==> config.mk <==
export PLATFORM = asap7
export DESIGN_NAME = quad_decoder_param_flat
export DESIGN_NICKNAME = d
export VERILOG_FILES = /design/src/rtl/quad_decoder_param_if.sv /design/src/rtl/quad_decoder_param.sv /design/src/flat_wrapper.sv
export SDC_FILE = /design/constraint.sdc
export NUM_CORES = 1
export LEC_CHECK = 0
export ABC_AREA = 1
export BUFFER_PORTS_ARGS = -buffer_cell BUFx2_ASAP7_75t_R
export CAP_MARGIN = 30
export CORE_UTILIZATION = 50
export CORNER = BC
export DETAILED_ROUTE_END_ITERATION = 16
export PLACE_DENSITY = 0.7
export RECOVER_POWER = 100
export SLEW_MARGIN = 20
export SYNTH_ARGS = -nofsm -noshare
export SYNTH_HDL_FRONTEND = slang
export SYNTH_SLANG_ARGS = --single-unit
==> constraint.sdc <==
# times in ps, capacitances in fF
create_clock -name clk -period 730 [get_ports clk]
set_input_delay 36.5 -clock clk [delete_from_list [all_inputs] [get_ports clk]]
set_output_delay 36.5 -clock clk [all_outputs]
set_load 2 [all_outputs]
==> src/rtl/quad_decoder_param_if.sv <==
// -----------------------------------------------------------------------------
// quad_decoder_param_if
// Bundles the encoder pins, the control inputs and the decoded outputs of
// quad_decoder_param. COUNT_W must match the decoder instance it connects to.
//   A, B, Z     : raw encoder channels and index, asynchronous to clk
//   mode        : 00 = x1, 01 = x2, 10/11 = x4
//   clear       : synchronous zeroing of count, err and index_seen
//   count       : signed position (COUNT_W bits)
//   dir         : direction of last counted step (1 = up)
//   step        : one-cycle pulse on each count change
//   err         : sticky illegal-transition flag
//   index_seen  : sticky, set on a filtered Z rising edge
// master drives pins/controls and reads results; slave is the decoder.
// -----------------------------------------------------------------------------
interface quad_decoder_param_if #(
    parameter int COUNT_W = 16
);
    logic                      A;
    logic                      B;
    logic                      Z;
    logic [1:0]                mode;
    logic                      clear;
    logic signed [COUNT_W-1:0] count;
    logic                      dir;
    logic                      step;
    logic                      err;
    logic                      index_seen;

    modport master (
        output A, B, Z, mode, clear,
        input  count, dir, step, err, index_seen
    );

    modport slave (
        input  A, B, Z, mode, clear,
        output count, dir, step, err, index_seen
    );
endinterface

==> src/rtl/quad_decoder_param.sv <==
// -----------------------------------------------------------------------------
// quad_decoder_param
// Parametrised quadrature decoder: synchronises and glitch-filters A/B/Z,
// decodes Gray-code transitions at x1/x2/x4 resolution into a signed position,
// and reports direction, step strobe, illegal transitions and index homing.
//   clk   : single rising-edge clock
//   reset : asynchronous active-high reset
//   bus   : quad_decoder_param_if.slave (pins, mode, clear, decoded outputs)
// Raw A/B/Z edge to output update latency is SYNC_STAGES + FILT_LEN + 1 clocks.
// -----------------------------------------------------------------------------
module quad_decoder_param #(
    parameter int COUNT_W     = 16,
    parameter int SYNC_STAGES = 2,
    parameter int FILT_LEN    = 3,
    parameter int SATURATE    = 0,
    parameter int INDEX_CLR   = 1
) (
    input  logic                clk,
    input  logic                reset,
    quad_decoder_param_if.slave bus
);
    // Lane numbering inside the 3-bit per-input vectors.
    localparam int LA   = 2;
    localparam int LB   = 1;
    localparam int LZ   = 0;
    localparam int FW   = (FILT_LEN > 1) ? $clog2(FILT_LEN) : 1;
    // Clocks after reset release until the filter outputs reflect the pins.
    localparam int WARM = SYNC_STAGES + FILT_LEN;
    localparam int WW   = $clog2(WARM + 1);
    localparam logic signed [COUNT_W-1:0] CNT_MAX = {1'b0, {(COUNT_W-1){1'b1}}};
    localparam logic signed [COUNT_W-1:0] CNT_MIN = {1'b1, {(COUNT_W-1){1'b0}}};

    // Next Gray state in the up direction: 00 -> 01 -> 11 -> 10 -> 00.
    function automatic logic [1:0] fwd_next(input logic [1:0] s);
        case (s)
            2'b00:   fwd_next = 2'b01;
            2'b01:   fwd_next = 2'b11;
            2'b11:   fwd_next = 2'b10;
            2'b10:   fwd_next = 2'b00;
            default: fwd_next = 2'b00;
        endcase
    endfunction

    logic [2:0]             raw_s;
    logic [2:0]             synced_s;
    logic [SYNC_STAGES-1:0] sync_q [3];
    logic [2:0]             filt_q, filt_d;
    logic [FW-1:0]          fcnt_q [3];
    logic [FW-1:0]          fcnt_d [3];

    logic [1:0]                cur_s;
    logic                      is_fwd_s, is_rev_s, illegal_s, b_edge_s;
    logic                      up_s, dn_s, z_rise_s;
    logic [WW-1:0]             warm_q, warm_d;
    logic [1:0]                prev_q, prev_d;
    logic                      primed_q, primed_d;
    logic                      zprev_q, zprev_d;
    logic signed [COUNT_W-1:0] count_q, count_d;
    logic                      dir_q, dir_d;
    logic                      step_q, step_d;
    logic                      err_q, err_d;
    logic                      idx_q, idx_d;

    assign raw_s = {bus.A, bus.B, bus.Z};

    // Last synchroniser stage of each lane.
    always_comb begin
        for (int i = 0; i < 3; i++) begin
            synced_s[i] = sync_q[i][SYNC_STAGES-1];
        end
    end

    // Synchroniser shift registers, one chain per input.
    always_ff @(posedge clk or posedge reset) begin
        if (reset) begin
            for (int i = 0; i < 3; i++) sync_q[i] <= '0;
        end else begin
            for (int i = 0; i < 3; i++) sync_q[i] <= {sync_q[i][SYNC_STAGES-2:0], raw_s[i]};
        end
    end

    // Filter: the output flips on the FILT_LEN-th consecutive differing sample.
    always_comb begin
        filt_d = filt_q;
        for (int i = 0; i < 3; i++) begin
            fcnt_d[i] = fcnt_q[i];
            if (synced_s[i] == filt_q[i]) begin
                fcnt_d[i] = '0;
            end else if (fcnt_q[i] == FW'(FILT_LEN - 1)) begin
                filt_d[i] = synced_s[i];
                fcnt_d[i] = '0;
            end else begin
                fcnt_d[i] = fcnt_q[i] + FW'(1);
            end
        end
    end

    // Filter state registers.
    always_ff @(posedge clk or posedge reset) begin
        if (reset) begin
            filt_q <= 3'b000;
            for (int i = 0; i < 3; i++) fcnt_q[i] <= '0;
        end else begin
            filt_q <= filt_d;
            for (int i = 0; i < 3; i++) fcnt_q[i] <= fcnt_d[i];
        end
    end

    // Transition classification and counted-edge selection per mode.
    always_comb begin
        cur_s     = {filt_q[LA], filt_q[LB]};
        is_fwd_s  = (cur_s == fwd_next(prev_q));
        is_rev_s  = (prev_q == fwd_next(cur_s));
        illegal_s = primed_q && ((cur_s ^ prev_q) == 2'b11);
        b_edge_s  = (cur_s[0] != prev_q[0]);
        z_rise_s  = primed_q && filt_q[LZ] && !zprev_q;
        case (bus.mode)
            2'b00: begin
                up_s = (prev_q == 2'b00) && (cur_s == 2'b01);
                dn_s = (prev_q == 2'b01) && (cur_s == 2'b00);
            end
            2'b01: begin
                up_s = is_fwd_s && b_edge_s;
                dn_s = is_rev_s && b_edge_s;
            end
            default: begin
                up_s = is_fwd_s;
                dn_s = is_rev_s;
            end
        endcase
        up_s = up_s && primed_q;
        dn_s = dn_s && primed_q;
    end

    // Next state for priming, position, flags and strobe.
    always_comb begin
        warm_d   = warm_q;
        prev_d   = prev_q;
        primed_d = primed_q;
        zprev_d  = filt_q[LZ];
        count_d  = count_q;
        dir_d    = dir_q;
        step_d   = 1'b0;
        err_d    = err_q;
        idx_d    = idx_q;

        if (warm_q != WW'(WARM)) begin
            warm_d = warm_q + WW'(1);
        end else begin
            warm_d = warm_q;
        end

        // The first settled filter state becomes the reference, not a move.
        if (primed_q) begin
            prev_d = cur_s;
        end else if (warm_q == WW'(WARM)) begin
            prev_d   = cur_s;
            primed_d = 1'b1;
        end else begin
            prev_d = prev_q;
        end

        if (bus.clear) begin
            count_d = '0;
            err_d   = 1'b0;
            idx_d   = 1'b0;
        end else begin
            if (illegal_s) begin
                err_d = 1'b1;
            end else begin
                err_d = err_q;
            end
            if (z_rise_s && (INDEX_CLR != 0)) begin
                // Homing wins over a coincident step, which is dropped.
                idx_d   = 1'b1;
                count_d = '0;
            end else begin
                if (z_rise_s) begin
                    idx_d = 1'b1;
                end else begin
                    idx_d = idx_q;
                end
                if (up_s) begin
                    dir_d = 1'b1;
                    if ((SATURATE != 0) && (count_q == CNT_MAX)) begin
                        count_d = count_q;
                    end else begin
                        count_d = count_q + COUNT_W'(1);
                        step_d  = 1'b1;
                    end
                end else if (dn_s) begin
                    dir_d = 1'b0;
                    if ((SATURATE != 0) && (count_q == CNT_MIN)) begin
                        count_d = count_q;
                    end else begin
                        count_d = count_q - COUNT_W'(1);
                        step_d  = 1'b1;
                    end
                end else begin
                    count_d = count_q;
                end
            end
        end
    end

    // Decoder state and output registers.
    always_ff @(posedge clk or posedge reset) begin
        if (reset) begin
            warm_q   <= '0;
            prev_q   <= 2'b00;
            primed_q <= 1'b0;
            zprev_q  <= 1'b0;
            count_q  <= '0;
            dir_q    <= 1'b0;
            step_q   <= 1'b0;
            err_q    <= 1'b0;
            idx_q    <= 1'b0;
        end else begin
            warm_q   <= warm_d;
            prev_q   <= prev_d;
            primed_q <= primed_d;
            zprev_q  <= zprev_d;
            count_q  <= count_d;
            dir_q    <= dir_d;
            step_q   <= step_d;
            err_q    <= err_d;
            idx_q    <= idx_d;
        end
    end

    assign bus.count      = count_q;
    assign bus.dir        = dir_q;
    assign bus.step       = step_q;
    assign bus.err        = err_q;
    assign bus.index_seen = idx_q;

endmodule

==> src/flat_wrapper.sv <==
// flat-port wrapper written by rule: the top's interface ports become plain ports
module quad_decoder_param_flat 
#(
    parameter int COUNT_W     = 16,
    parameter int SYNC_STAGES = 2,
    parameter int FILT_LEN    = 3,
    parameter int SATURATE    = 0,
    parameter int INDEX_CLR   = 1
)
  (clk, reset, bus_A, bus_B, bus_Z, bus_mode, bus_clear, bus_count, bus_dir, bus_step, bus_err, bus_index_seen);
  quad_decoder_param_if #(.COUNT_W(COUNT_W)) bus_i ();
  input  logic clk;
  input  logic reset;
  input wire logic [$bits(bus_i.A)-1:0] bus_A;
  input wire logic [$bits(bus_i.B)-1:0] bus_B;
  input wire logic [$bits(bus_i.Z)-1:0] bus_Z;
  input wire logic [$bits(bus_i.mode)-1:0] bus_mode;
  input wire logic [$bits(bus_i.clear)-1:0] bus_clear;
  output wire logic [$bits(bus_i.count)-1:0] bus_count;
  output wire logic [$bits(bus_i.dir)-1:0] bus_dir;
  output wire logic [$bits(bus_i.step)-1:0] bus_step;
  output wire logic [$bits(bus_i.err)-1:0] bus_err;
  output wire logic [$bits(bus_i.index_seen)-1:0] bus_index_seen;
  assign bus_i.A = bus_A;
  assign bus_i.B = bus_B;
  assign bus_i.Z = bus_Z;
  assign bus_i.mode = bus_mode;
  assign bus_i.clear = bus_clear;
  assign bus_count = bus_i.count;
  assign bus_dir = bus_i.dir;
  assign bus_step = bus_i.step;
  assign bus_err = bus_i.err;
  assign bus_index_seen = bus_i.index_seen;
  quad_decoder_param #(.COUNT_W(COUNT_W), .SYNC_STAGES(SYNC_STAGES), .FILT_LEN(FILT_LEN), .SATURATE(SATURATE), .INDEX_CLR(INDEX_CLR)) u_core (.clk(clk), .reset(reset), .bus(bus_i));
endmodule
Word level (Yosys, flattened, before mapping)

Cells that the tools add are included.

Eq/ne operators: 19
Reductions and logical operators: 22
Muxes and demuxes: 28
$add $sub $neg: 6
Bitwise logic cells: 6

Operators with widths:

| kind                  | count |
|---|---|
| $mux 16               | 4 |
| $add 16x2->16 const B | 1 |
| $eq 2x2->1 const B    | 8 |
| $mux 2                | 8 |
| $pmux 2 s4            | 2 |
| $sub 16x2->16 const B | 1 |
| $mux 1                | 12 |
| $logic_and 1x1->1     | 9 |
| $reduce_bool 2->1     | 4 |
| $add 2x1->2 const B   | 3 |
| $eq 2x1->1 const B    | 3 |
| $logic_not 2->1       | 3 |
| $reduce_and 2->1      | 3 |
| $not 1->1             | 5 |
| $eq 2x2->1            | 2 |
| $pmux 1 s2            | 2 |
| $reduce_bool 4->1     | 1 |
| $add 3x1->3 const B   | 1 |
| $eq 1x1->1            | 3 |
| $eq 3x3->1 const B    | 1 |
| $ne 3x3->1 const B    | 1 |
| $reduce_and 3->1      | 1 |
| $xor 2x2->2           | 1 |
| $logic_not 1->1       | 1 |
| $ne 1x1->1            | 1 |

Word-level logic and storage cells: 99
Output and inout bits: 20
Register bits: 42
Input port bits: 8

Depth between registers and ports, before layout

Gate-level depths: netlist (run 1).

Depth in word-level cells: 10
Depth in mapped cells: 15
Gate-level depth less buffers: 15

Least setup slack after synthesis (run 1)

No wires, ideal clock.

Kind: reg-to-reg
From: register u_core.prev_q[0]
To: register u_core.count_q[13], in the netlist u_core.bus.count[13]
Data arrival time: 258.9 ps
Required time: 714.9 ps
Period minus slack after synthesis: 273.9 ps
Slack: 456.1 ps
Stages on the path, launching flop included: 15
Setup time: 15.1 ps
Path through: DFFASRHQNx1 -> INVx1 -> NOR2x1 -> NAND3x1 -> OAI21x1 -> NAND2x2 -> BUFx6f -> XOR2x2 -> NAND2x1 -> NOR2x2 -> AND2x4 -> NAND2x2 -> NAND2x2 -> AND2x2 -> OAI21x1

Word-level cells in the longest chain between the ends: 9
Elaborated cells on any way between the ends: 20
Those cells by class: eq/ne (6); mux (6); reduce/logical (8)

RTL lines:

| item                               | line                      | text |
|---|---|---|
| start, declared                    | quad_decoder_param.sv:55  | `logic [1:0] prev_q, prev_d;` |
| start signal, assigned             | quad_decoder_param.sv:220 | `prev_q <= prev_d;` |
| $eq 2x2->1 (tied with other cells) | quad_decoder_param.sv:35  | `case (s)` |
| $pmux 2 s4                         | quad_decoder_param.sv:35  |  |
| $eq 2x2->1                         | quad_decoder_param.sv:112 | `is_fwd_s = (cur_s == fwd_next(prev_q));` |
| $logic_and 1x1->1                  | quad_decoder_param.sv:123 | `up_s = is_fwd_s && b_edge_s;` |
| $pmux 1 s2                         | quad_decoder_param.sv:117 | `case (bus.mode)` |
| $logic_and 1x1->1                  | quad_decoder_param.sv:131 | `up_s = up_s && primed_q;` |
| $mux 16                            | quad_decoder_param.sv:183 | `if (up_s) begin` |
| $mux 16                            | quad_decoder_param.sv:173 | `if (z_rise_s && (INDEX_CLR != 0)) begin` |
| $mux 16                            | quad_decoder_param.sv:163 | `if (bus.clear) begin` |
| end signal, assigned               | quad_decoder_param.sv:223 | `count_q <= count_d;` |
| end, declared                      | quad_decoder_param.sv:58  | `logic signed [COUNT_W-1:0] count_q, count_d;` |

Parallel ways exist; a longest one is shown, timed or not.
A chain may end at the register's enable or synchronous reset.

Worst setup path after layout (run 1)

From: register u_core.filt_q[1]
To: register u_core.count_q[12], in the netlist u_core.bus.count[12]

Word-level cells in the longest chain between the ends: 7
Elaborated cells on any way between the ends: 20
Those cells by class: eq/ne (6); mux (6); reduce/logical (8)

RTL lines:

| item                                                          | line                                                 | text |
|---|---|---|
| start, declared                                               | quad_decoder_param.sv:47                             | `logic [2:0] filt_q, filt_d;` |
| start signal, assigned                                        | quad_decoder_param.sv:104                            | `filt_q <= filt_d;` |
| $eq 2x2->1 (tied with other cells)                            | quad_decoder_param.sv:35                             |  |
| $pmux 2 s4 (tied with other cells)                            | quad_decoder_param.sv:35                             |  |
| $eq 2x2->1 / $pmux 1 s2 (equally long branches)               | quad_decoder_param.sv:113, quad_decoder_param.sv:117 |  |
| $logic_and 1x1->1, on equally long branches                   | quad_decoder_param.sv:124, quad_decoder_param.sv:131 |  |
| $pmux 1 s2 / $mux 16 (equally long branches)                  | quad_decoder_param.sv:117, quad_decoder_param.sv:183 |  |
| $logic_and 1x1->1 / $mux 16 (equally long branches)           | quad_decoder_param.sv:132, quad_decoder_param.sv:173 |  |
| $reduce_bool 4->1 (no line) / $mux 16 (equally long branches) | n/a                                                  |  |

Parallel ways exist; a longest one is shown, timed or not.

==> impl_metrics.env, run 1 <==
export IMPL_cts_root_buffer="BUFx2"
export IMPL_final_common_cell="INVx1"
export IMPL_syn2layout_area_growth_pct=14.15
export IMPL_wire_per_inst_um=1.566
export IMPL_arrival_ps=405
export IMPL_rrSetupSlack_ps=353
export IMPL_cts_buffers=5
export IMPL_synth_compound_area_share_pct=22.65
export IMPL_violations="negative hold slack"
export IMPL_first_iter_violations=44
export IMPL_ys_warnings_count=1
export IMPL_syn_inst=321
export IMPL_clkTransAtPathRegs_ps=36
export IMPL_drive_gt1_share_pct=24.18
export IMPL_reg2reg_depth=13
export IMPL_n_antenna_cell=0
export IMPL_crit_type="reg2reg"
export IMPL_gr_total_overflow=0
export IMPL_finClkSkew_ps=5.338
export IMPL_port_buffers=27
export IMPL_final_nets=404
export IMPL_mostFrequentLayoutCells="INVx1, DFFASRHQNx1, TIEHIx1"
export IMPL_via_count=2784
export IMPL_cpMostUsedCell="NAND2x1"
export IMPL_routed_wl_um=728
export IMPL_synth_simple_gate_area_share_pct=23.33
export IMPL_avgSynthCellArea_um2=0.1341
export IMPL_grt_usage_pct=7.621
export IMPL_worstPathRequired_ps=759
export IMPL_synthAdderAreaFrac_pct=0.3048
export IMPL_die_width_um=11.28
export IMPL_ctsResizeCount=0
export IMPL_synth_cell_types=29
export IMPL_die_area_um2=127.2
export IMPL_gp_routability_congestion=0.5674
export IMPL_setup_viol=0
export IMPL_firstDrtPassIters=2
export IMPL_synth_seq_area_share_pct=36.98
export IMPL_via_per_inst=5.987
export IMPL_synth_comb_area_leader="simple AND/OR/NAND/NOR gates"
export IMPL_synth_xor_area_share_pct=8.635
export IMPL_clock_sinks=42
export IMPL_crit_chain="NOR2x1 > NAND3x1 > OAI21x1 > NAND2x1 > XOR2x2 > NAND2x1 > NOR2x2 > INVx1 > NOR2x1 > NAND2x1 > NAND2x1 > AND2x2 > OAI21x1"
export IMPL_ys_seq_elements=42
export IMPL_insertion_delay_ps=43
export IMPL_grt_pass1_wl_um=1232
export IMPL_drt_m2_wl_um=268
export IMPL_ant_nets=0
export IMPL_place_hpwl_um=586.8
export IMPL_crit_path_end_kind="flop"
export IMPL_grt_pass1_vias=2685
export IMPL_relSlewSlack_pct=55.01
export IMPL_start_util_pct=50.79
export IMPL_cpPeakStageDelay_ps=74
export IMPL_fmax_mhz=2655
export IMPL_worst_slew_pin_slew_ps=144.0
export IMPL_fill_cells=493
export IMPL_status="complete, but fails checks"
export IMPL_ios=28
export IMPL_wl_m3_um=398
export IMPL_die_h_um=11.28
export IMPL_drc=0
export IMPL_hold_viol_final=2
export IMPL_core_area_um2=84.77
export IMPL_grt_max_degree=21
export IMPL_drv_slew=0
export IMPL_seq_area_um2=15.92
export IMPL_post_route_period_util_pct=51.60
export IMPL_rows=34
export IMPL_cap_viol_max_count=0
export IMPL_min_period_ps=376.7
export IMPL_multi_input_area_um2=23.36
export IMPL_crit_fanout=20
export IMPL_worstSetupStartpointType="flop"
export IMPL_cts_tree="done"
export IMPL_min_path_type="in2async"
export IMPL_wl_m4_um=40
export IMPL_fin_setup_tns_ps=0
export IMPL_synth_area_um2=43.06
export IMPL_rsz0062_at_grt="false"
export IMPL_fin_hold_ws_ps=-0.2428
export IMPL_clockBufferDepth=2
export IMPL_ctsHtreeMaxLevel=2
export IMPL_cp_slowest_cell="DFFASRHQNx1"
-- path summary, 6_finish.rpt --
check / start / to
hold reg to reg: u_core.sync_q[2] / u_core.sync_q[3]
setup reg to reg: u_core.filt_q[1] / u_core.bus.count[12]
min in group clk: bus_clear / u_core.bus.index_seen
max in group asynchronous: reset / u_core.bus.count[9]
setup / recovery: u_core.filt_q[1] / u_core.bus.count[12]
hold / removal: reset / u_core.sync_q[4]
-- per-layer routing --
layer / up-vias / global-route usage, % / share of wire, %
M6: 0 / 0 / 0
M2: 1542 / 16.27 / 37
M5: 0 / 1.944 / 2.7
M7: - / 0 / 0
M1: 1121 / - / -
M4: 23 / 1.808 / 5.5
M3: 98 / 16.81 / 55
-- critical path, delay by kind of cell, from the launching register on --
kind,cells,cell delay (ps)
buffers and inverters,1,9
AND/OR/NAND/NOR,9,191
XOR/XNOR,1,52
AO/OA/AOI/OAI,2,30
flip-flops,1,74
-- synthesized netlist by cell type --
library cell  number  share of area [%]
OR2x2              1               0.20
DFFASRHQNx1       42                 37
NAND2x1           31                6.3
NAND2x2           11                3.7
INVx2              3               0.41
XOR2x2            18                6.7
NOR2x1            25                5.1
INVx1             56                5.7
BUFx3              1               0.20
AOI211x1           1               0.41
OA21x2             7                1.7
BUFx6f             3                1.0
OAI21x1           33                8.9
OAI22x1            2               0.68
AND2x2             9                1.8
NAND3x1            7                2.6
TIEHIx1            1               0.10
AOI21x1           19                5.1
BUFx2              4               0.68
XNOR2x2            3                1.1
XOR2x1             2               0.81
AO21x1            19                3.9
OA211x2            1               0.27
AO22x1             2               0.61
AO32x1             4                1.1
AND2x4             2               0.68
NOR2x2             2               0.68
MAJx2              1               0.30
AND3x1            11                2.2
-- kinds of logic after synthesis --
family | count (synthesis)
AOI/OAI and AO/OA | 88
xor gates and xnor gates | 23
adders and majority gates | 1
buffers and inverters | 67
DFF | 42
other | 1
and+or+nand+nor | 99
-- sequential cells by signal, summed over array words and instances (netlist names), 2 cells and up --
name	flops
u_core.warm_q	3
u_core.sync_q	6
u_core.fcnt_q	6
u_core.prev_q	2
u_core.filt_q	3
u_core.bus.count	16
-- metrics by stage --
step / util (%) / hold WS (ps) / worst slack (ps) / instances / area, um2
after CTS: 58.58 / 0.1293 / 394.2 / 464 / 49.66
after global placement: 56.60 / 31.41 / 403.9 / 449 / 47.98
after global routing: 57.98 / -0.6943 / 336.2 / 465 / 49.15
final: 57.98 / -0.2428 / 353.3 / 465 / 49.15
after floorplan: - / 26.53 / 456.1 / 362 / 44.85
after detailed placement: 57.09 / 31.52 / 401.1 / 451 / 48.39
-- area by class of cell --
class                      instances  area share [%]
clock buffer                       5          0.7416
clock inverter                     3           1.098
inverter                          59           5.280
multi-input combinational        211           47.52
sequential                        42           32.39
tap                               68           4.034
tie                               42           3.738
timing repair buffer              35           5.191
-- what timing repair did --
item	in CTS	in global routing
hold buffers	5	1
hold endpoints to repair	3	1
setup buffers	0	0
Power of run 1 is left out: the tool's default activity adds up to more than one toggle a clock period on the data nets, which glitch-free logic cannot reach.
==> run 2, diff against run 1 <==
PLACE_DENSITY = 0.73   (was 0.7)
clock period = 341 ps   (was 730 ps; I/O delays follow)
==> run 2 against run 1 <==
The run now ends clean. Via count grew 1.8%. Routed wire length shrank 1.9%. Sequential share of layout area shrank 0.33 points. Design area grew 1.0%. Core utilization grew 0.60 points. Critical path depth is the same. Register-to-register slack lost 340 ps. Die area is the same. First-iteration DRC count grew 6.8%. Clock-buffer cell count grew 1. Non-clock buffer count grew 8. Final cell count grew 1.5%.
==> impl_metrics.env, run 2 (synthesis gave the netlist of run 1 again) <==
export IMPL_status="finished clean"
export IMPL_mostFrequentLayoutCells="INVx1, BUFx2, DFFASRHQNx1, TIEHIx1, OAI21x1"
export IMPL_final_common_cell="INVx1"
export IMPL_cap_viol_max_count=0
export IMPL_worstSetupStartpointType="flop"
export IMPL_ctsResizeCount=0
export IMPL_min_period_ps=323.4
export IMPL_cts_buffers=5
export IMPL_relSlewSlack_pct=58.87
export IMPL_rows=34
export IMPL_port_buffers=27
export IMPL_min_path_type="in2reg"
export IMPL_ant_nets=0
export IMPL_ios=28
export IMPL_crit_fanout=19
export IMPL_start_util_pct=50.79
export IMPL_first_iter_violations=47
export IMPL_die_h_um=11.28
export IMPL_ctsHtreeMaxLevel=2
export IMPL_worstReg2RegEnd="u_core.bus.count[12]"
export IMPL_holdPathStages=4
export IMPL_syn2layout_area_growth_pct=15.34
export IMPL_crit_cells=13
export IMPL_fmax_mhz=3092
export IMPL_crit_chain="AND2x2 > NAND3x1 > OAI21x1 > NAND2x2 > XOR2x2 > NAND2x2 > INVx2 > NAND2x1 > NOR2x1 > NAND2x1 > NAND2x1 > AND2x2 > OAI21x1"
export IMPL_grt_pass1_wl_um=1228
export IMPL_rsz0062_at_grt="false"
export IMPL_insertion_delay_ps=40
export IMPL_drive_gt1_share_pct=26.49
export IMPL_drv_slew=0
export IMPL_fin_setup_tns_ps=0
export IMPL_core_area_um2=84.77
export IMPL_place_hpwl_um=564.8
export IMPL_gr_total_overflow=0
export IMPL_routed_wl_um=714
export IMPL_rrSetupSlack_ps=18
export IMPL_fin_hold_ws_ps=4.636
export IMPL_clockBufferDepth=2
export IMPL_critical_path_buf_inv_count=1
export IMPL_preCtsSetupSlack_ps=13.88
export IMPL_clkTransAtPathRegs_ps=28
export IMPL_hold_viol_final=0
export IMPL_firstDrtPassIters=2
export IMPL_gp_routability_congestion=0.5483
export IMPL_crit_family="simple AND/OR/NAND/NOR gates"
export IMPL_cp_slowest_cell="DFFASRHQNx1"
export IMPL_cts_root_buffer="BUFx2"
export IMPL_cpMostUsedCell="NAND2x1"
export IMPL_via_per_inst=6.004
export IMPL_worst_slew_pin_slew_ps=131.6
export IMPL_arrival_ps=352
export IMPL_crit_path_end_kind="flop"
export IMPL_grt_pass1_vias=2798
export IMPL_cpPeakStageDelay_ps=65
export IMPL_die_width_um=11.28
export IMPL_via_count=2834
export IMPL_n_antenna_cell=0
export IMPL_finClkSkew_ps=3.366
export IMPL_clock_sinks=42
export IMPL_hold_path_startpoint="bus_clear"
export IMPL_crit_reg2reg_launch="u_core.filt_q[2]"
export IMPL_grt_usage_pct=7.465
export IMPL_wire_per_inst_um=1.513
export IMPL_reg2reg_depth=13
export IMPL_final_nets=412
export IMPL_die_area_um2=127.2
export IMPL_worst_slack_ps=17.59
export IMPL_largest_register_ff_count=16
export IMPL_setup_viol=0
export IMPL_post_route_period_util_pct=94.84
export IMPL_crit_type="reg2reg"
export IMPL_cts_tree="done"
export IMPL_drc=0
export IMPL_grt_max_degree=43
export IMPL_worstPathRequired_ps=369
export IMPL_worstHoldEndpoint="u_core.bus.index_seen"
==> run 2: metal layers <==
metal	vias up	routed length [um]	track usage, %
M7	-	0	0
M5	0	18	1.843
M4	18	45	2.163
M1	1136	-	-
M3	98	369	15.52
M2	1582	281	16.80
M6	0	0	0
==> run 2: worst max path at each step <==
stage / start / endpoint / slack (ps)
2_1_floorplan: u_core.prev_q[0] / u_core.bus.count[13] / 67
3_3_place_gp: u_core.filt_q[1] / u_core.bus.count[12] / 19
3_5_place_dp: u_core.filt_q[1] / u_core.bus.count[13] / 14
4_1_cts: u_core.filt_q[1] / u_core.bus.count[13] / 10
5_1_grt: u_core.filt_q[2] / u_core.bus.count[12] / 3
6_report: u_core.filt_q[2] / u_core.bus.count[12] / 18
==> run 2: layout make-up <==
cell class / instances / area [um2]
Tap cell: 68 / 1.983
Clock inverter: 1 / 0.07290
Multi-Input combinational cell: 211 / 23.53
Clock buffer: 6 / 0.5395
Tie cell: 42 / 1.837
Timing Repair Buffer: 43 / 3.149
Sequential cell: 42 / 15.92
Fill cell: 480 / 35.11
Inverter: 59 / 2.624
==> run 2: tightest hold or removal path: cells and delay by family <==
kind	cells	cell delay (ps)
buffers and inverters	3	30
AO/OA/AOI/OAI	1	12
==> run 2: what timing repair did <==
item                                    4_1_cts  5_1_grt
setup buffers                                 0        2
endpoints found under the setup margin        0        4
hold buffers                                 10        0
endpoints found under the hold margin         5        0
==> run 2: metrics by stage <==
step	utilization, %	cells	instance area, um2
final	58.58	472	49.66
after CTS	58.60	470	49.67
after global placement	57.02	453	48.33
after floorplan	-	362	44.85
after global routing	58.58	472	49.66
after detailed placement	57.02	453	48.33
Power of run 2 is left out for the same reason.
==> run 3, diff against run 2 <==
ABC_AREA = 0   (was 1)
CAP_MARGIN = default   (was 30)
==> run 3 against run 2 <==
Design area shrank 9.5%. Critical endpoint is now u_core.bus.count[9]. Hold slack gained 0.37 ps. Non-clock buffer count shrank 5. Register-to-register slack gained 10 ps. Sequential share of layout area grew 3.3 points. Final cell count shrank 10%. Synthesized cell count shrank 10%. Fmax grew 3.3%. Sequential cell count is the same. Routed wire length shrank 3.5%. Largest cell class unchanged.
==> impl_metrics.env, run 3 <==
export IMPL_synth_cell_types=34
export IMPL_drc=0
export IMPL_drive_gt1_share_pct=28.89
export IMPL_peakVddDrop_uv=5688
export IMPL_min_path_type="in2reg"
export IMPL_drv_slew=0
export IMPL_start_util_pct=51.62
export IMPL_fin_setup_tns_ps=0
export IMPL_drt_m2_wl_um=264
export IMPL_routed_wl_um=689
export IMPL_final_common_cell="BUFx2"
export IMPL_largest_register_ff_count=16
export IMPL_syn2layout_area_growth_pct=13.84
export IMPL_mostFrequentLayoutCells="BUFx2, INVx1, DFFASRHQNx1, TIEHIx1, AND3x1"
export IMPL_crit_path_end_kind="flop"
export IMPL_crit_type="reg2reg"
export IMPL_ctsHtreeMaxLevel=2
export IMPL_reg2reg_depth=9
export IMPL_multi_input_area_um2=20.11
export IMPL_avgSynthCellArea_um2=0.1367
export IMPL_ys_seq_elements=42
export IMPL_hold_viol_final=0
export IMPL_clkTransAtPathRegs_ps=28
export IMPL_port_buffers=27
export IMPL_fmax_mhz=3196
export IMPL_post_route_period_util_pct=91.77
export IMPL_netlist_top_cells_area="DFFASRHQNx1, AND3x1, INVx1, XNOR2x2, AO21x1"
export IMPL_status="finished clean"
export IMPL_crit_reg2reg_launch="u_core.prev_q[1]"
export IMPL_crit_path_start="u_core.prev_q[1]"
export IMPL_min_period_ps=312.9
export IMPL_syn_inst=289
export IMPL_yosys_area_top_type="DFFASRHQNx1"
export IMPL_cts_buffers=5
export IMPL_grt_pass1_wl_um=1147
export IMPL_first_iter_violations=40
export IMPL_cell_internal_pwr_mw=0.6789
export IMPL_switching_share_pct=44.10
export IMPL_cts_root_buffer="BUFx2"
export IMPL_setup_viol=0
export IMPL_synth_area_um2=39.50
export IMPL_grt_max_degree=43
export IMPL_die_width_um=10.89
export IMPL_grt_pass1_vias=2497
export IMPL_crit_fanout=20
export IMPL_p_seq_share_pct=25.2
export IMPL_core_area_um2=76.52
export IMPL_p_leak_nw=22.75
export IMPL_wl_m3_um=360
export IMPL_ys_warnings_count=1
export IMPL_rows=32
export IMPL_ant_nets=0
export IMPL_clockBufferDepth=2
export IMPL_rrSetupSlack_ps=28
export IMPL_place_hpwl_um=506
export IMPL_arrival_ps=340
export IMPL_p_switching_mw=0.5356
export IMPL_finClkSkew_ps=4.034
export IMPL_seq_area_um2=15.92
export IMPL_n_antenna_cell=0
export IMPL_instances_no_fill=424
export IMPL_gr_total_overflow=0
export IMPL_rsz0062_at_grt="false"
export IMPL_combPwrFrac_pct=67.7
export IMPL_total_power_mw=1.215
export IMPL_ys_top_cells_by_count="DFFASRHQNx1, INVx1, AND3x1, AO21x1, AND2x2"
export IMPL_final_nets=368
export IMPL_cts_tree="done"
export IMPL_die_h_um=10.89
export IMPL_synth_ff_type="DFFASRHQNx1"
export IMPL_synth_seq_area_share_pct=40.31
export IMPL_synth_top_area_share_pct=40.31
export IMPL_worst_slew_pin_slew_ps=147.3
export IMPL_grt_usage_pct=7.335
export IMPL_worstReg2RegEnd="u_core.bus.count[9]"
export IMPL_fill_cells=463
export IMPL_wl_m4_um=47
export IMPL_worstPathRequired_ps=368
export IMPL_worstSetupStartpointType="flop"
export IMPL_cap_viol_max_count=0
export IMPL_gp_routability_congestion=0.5605
export IMPL_p_clk_share_pct=7.1
export IMPL_power_density_nw_per_um2=27010
export IMPL_relSlewSlack_pct=53.98
export IMPL_ios=28
export IMPL_dp_cells=407
export IMPL_insertion_delay_ps=41
export IMPL_clock_sinks=42
export IMPL_wire_per_inst_um=1.625
export IMPL_firstDrtPassIters=3
export IMPL_synth_async_sr_flop_share_pct=100.0
export IMPL_die_area_um2=118.5
export IMPL_via_count=2708
export IMPL_endpoint="u_core.bus.count[9]"
export IMPL_via_per_inst=6.387
-- run 3: cell count changes after synthesis, sizes merged, moves of 15 or more --
cell / previous run / this run
NOR2: 27 / 12
AND3: 11 / 29
NAND2: 42 / 10
INV: 59 / 44
XOR2: 20 / 5
OAI21: 33 / 7
-- run 3: through the flow --
stage / cell area (um2) / worst slack, ps / hold slack (ps) / util [%]
2_1_floorplan: 41.29 / 84.93 / 7.078 / -
6_report: 44.96 / 28.07 / 5.006 / 58.77
4_1_cts: 45.01 / 32.34 / 3.813 / 58.82
3_5_place_dp: 43.75 / 38.74 / 18.19 / 57.18
3_3_place_gp: 43.75 / 43.26 / 18.17 / 57.18
5_1_grt: 44.96 / 17.67 / 3.778 / 58.77
-- run 3: layout make-up --
| class | count | share of cell area, % |
|---|---|---|
| multi-input combinational | 187 | 44.71 |
| sequential | 42 | 35.41 |
| timing repair buffer | 38 | 6.161 |
| inverter | 44 | 4.313 |
| tap | 64 | 4.150 |
| tie | 42 | 4.086 |
| clock buffer | 6 | 0.9728 |
| clock inverter | 1 | 0.1946 |
-- run 3: cell families after synthesis --
group | count (synthesis) | share of synthesized area, %
buffers and inverters | 59 | 8.638
other | 1 | 0.1107
and+or+nand+nor | 108 | 25.91
DFF | 42 | 40.31
xor gates and xnor gates | 16 | 6.534
AOI/OAI and AO/OA | 63 | 18.49
-- run 3: repair_timing --
action                                 CTS  global route
endpoints found under the hold margin    6             0
resized for setup                        0             0
hold buffers                            10             0
setup buffers                            0             0
setup endpoints to repair                0             0
-- run 3: critical path: stages (launching register included) --
cell	delay (ps)
DFFASRHQNx1	70
INVx1	15
AND3x1	16
OAI21x1	34
NAND2x2	37
AO21x1	26
AO21x1	26
OR5x1	40
NAND3x1	13
AO32x1	19
-- run 3: how the worst min path moves through the flow --
stage	start	end	slack, ps	cells past startpoint
6_report	bus_clear	u_core.bus.err	5	4
5_1_grt	bus_clear	u_core.bus.err	4	4
4_1_cts	reset	u_core.bus.count[12]	4	3
3_5_place_dp	bus_Z	u_core.sync_q[4]	18	1
3_3_place_gp	bus_A	u_core.sync_q[0]	18	1
2_1_floorplan	bus_A	u_core.sync_q[0]	7	0
-- run 3: power groups by stage --
stage	Sequential, mW	Combinational [mW]	Clock [mW]
5_1_grt	0.310	0.859	0.0914
2_1_floorplan	0.273	0.812	0
6_report	0.306	0.823	0.0861
4_1_cts	0.305	0.826	0.0872
3_3_place_gp	0.308	0.815	0
3_5_place_dp	0.310	0.820	0
-- run 3: routing by layer --
| layer | GRT usage, % | vias to the layer above | part of all wire [%] |
|---|---|---|---|
| M7 | 0 | - | 0 |
| M1 | - | 1072 | - |
| M3 | 15.30 | 137 | 52 |
| M5 | 1.979 | 0 | 2.5 |
| M4 | 2.039 | 18 | 6.8 |
| M2 | 16.33 | 1481 | 38 |
| M6 | 0 | 0 | 0 |
No activity file was read; power rests on OpenSTA's default activity.
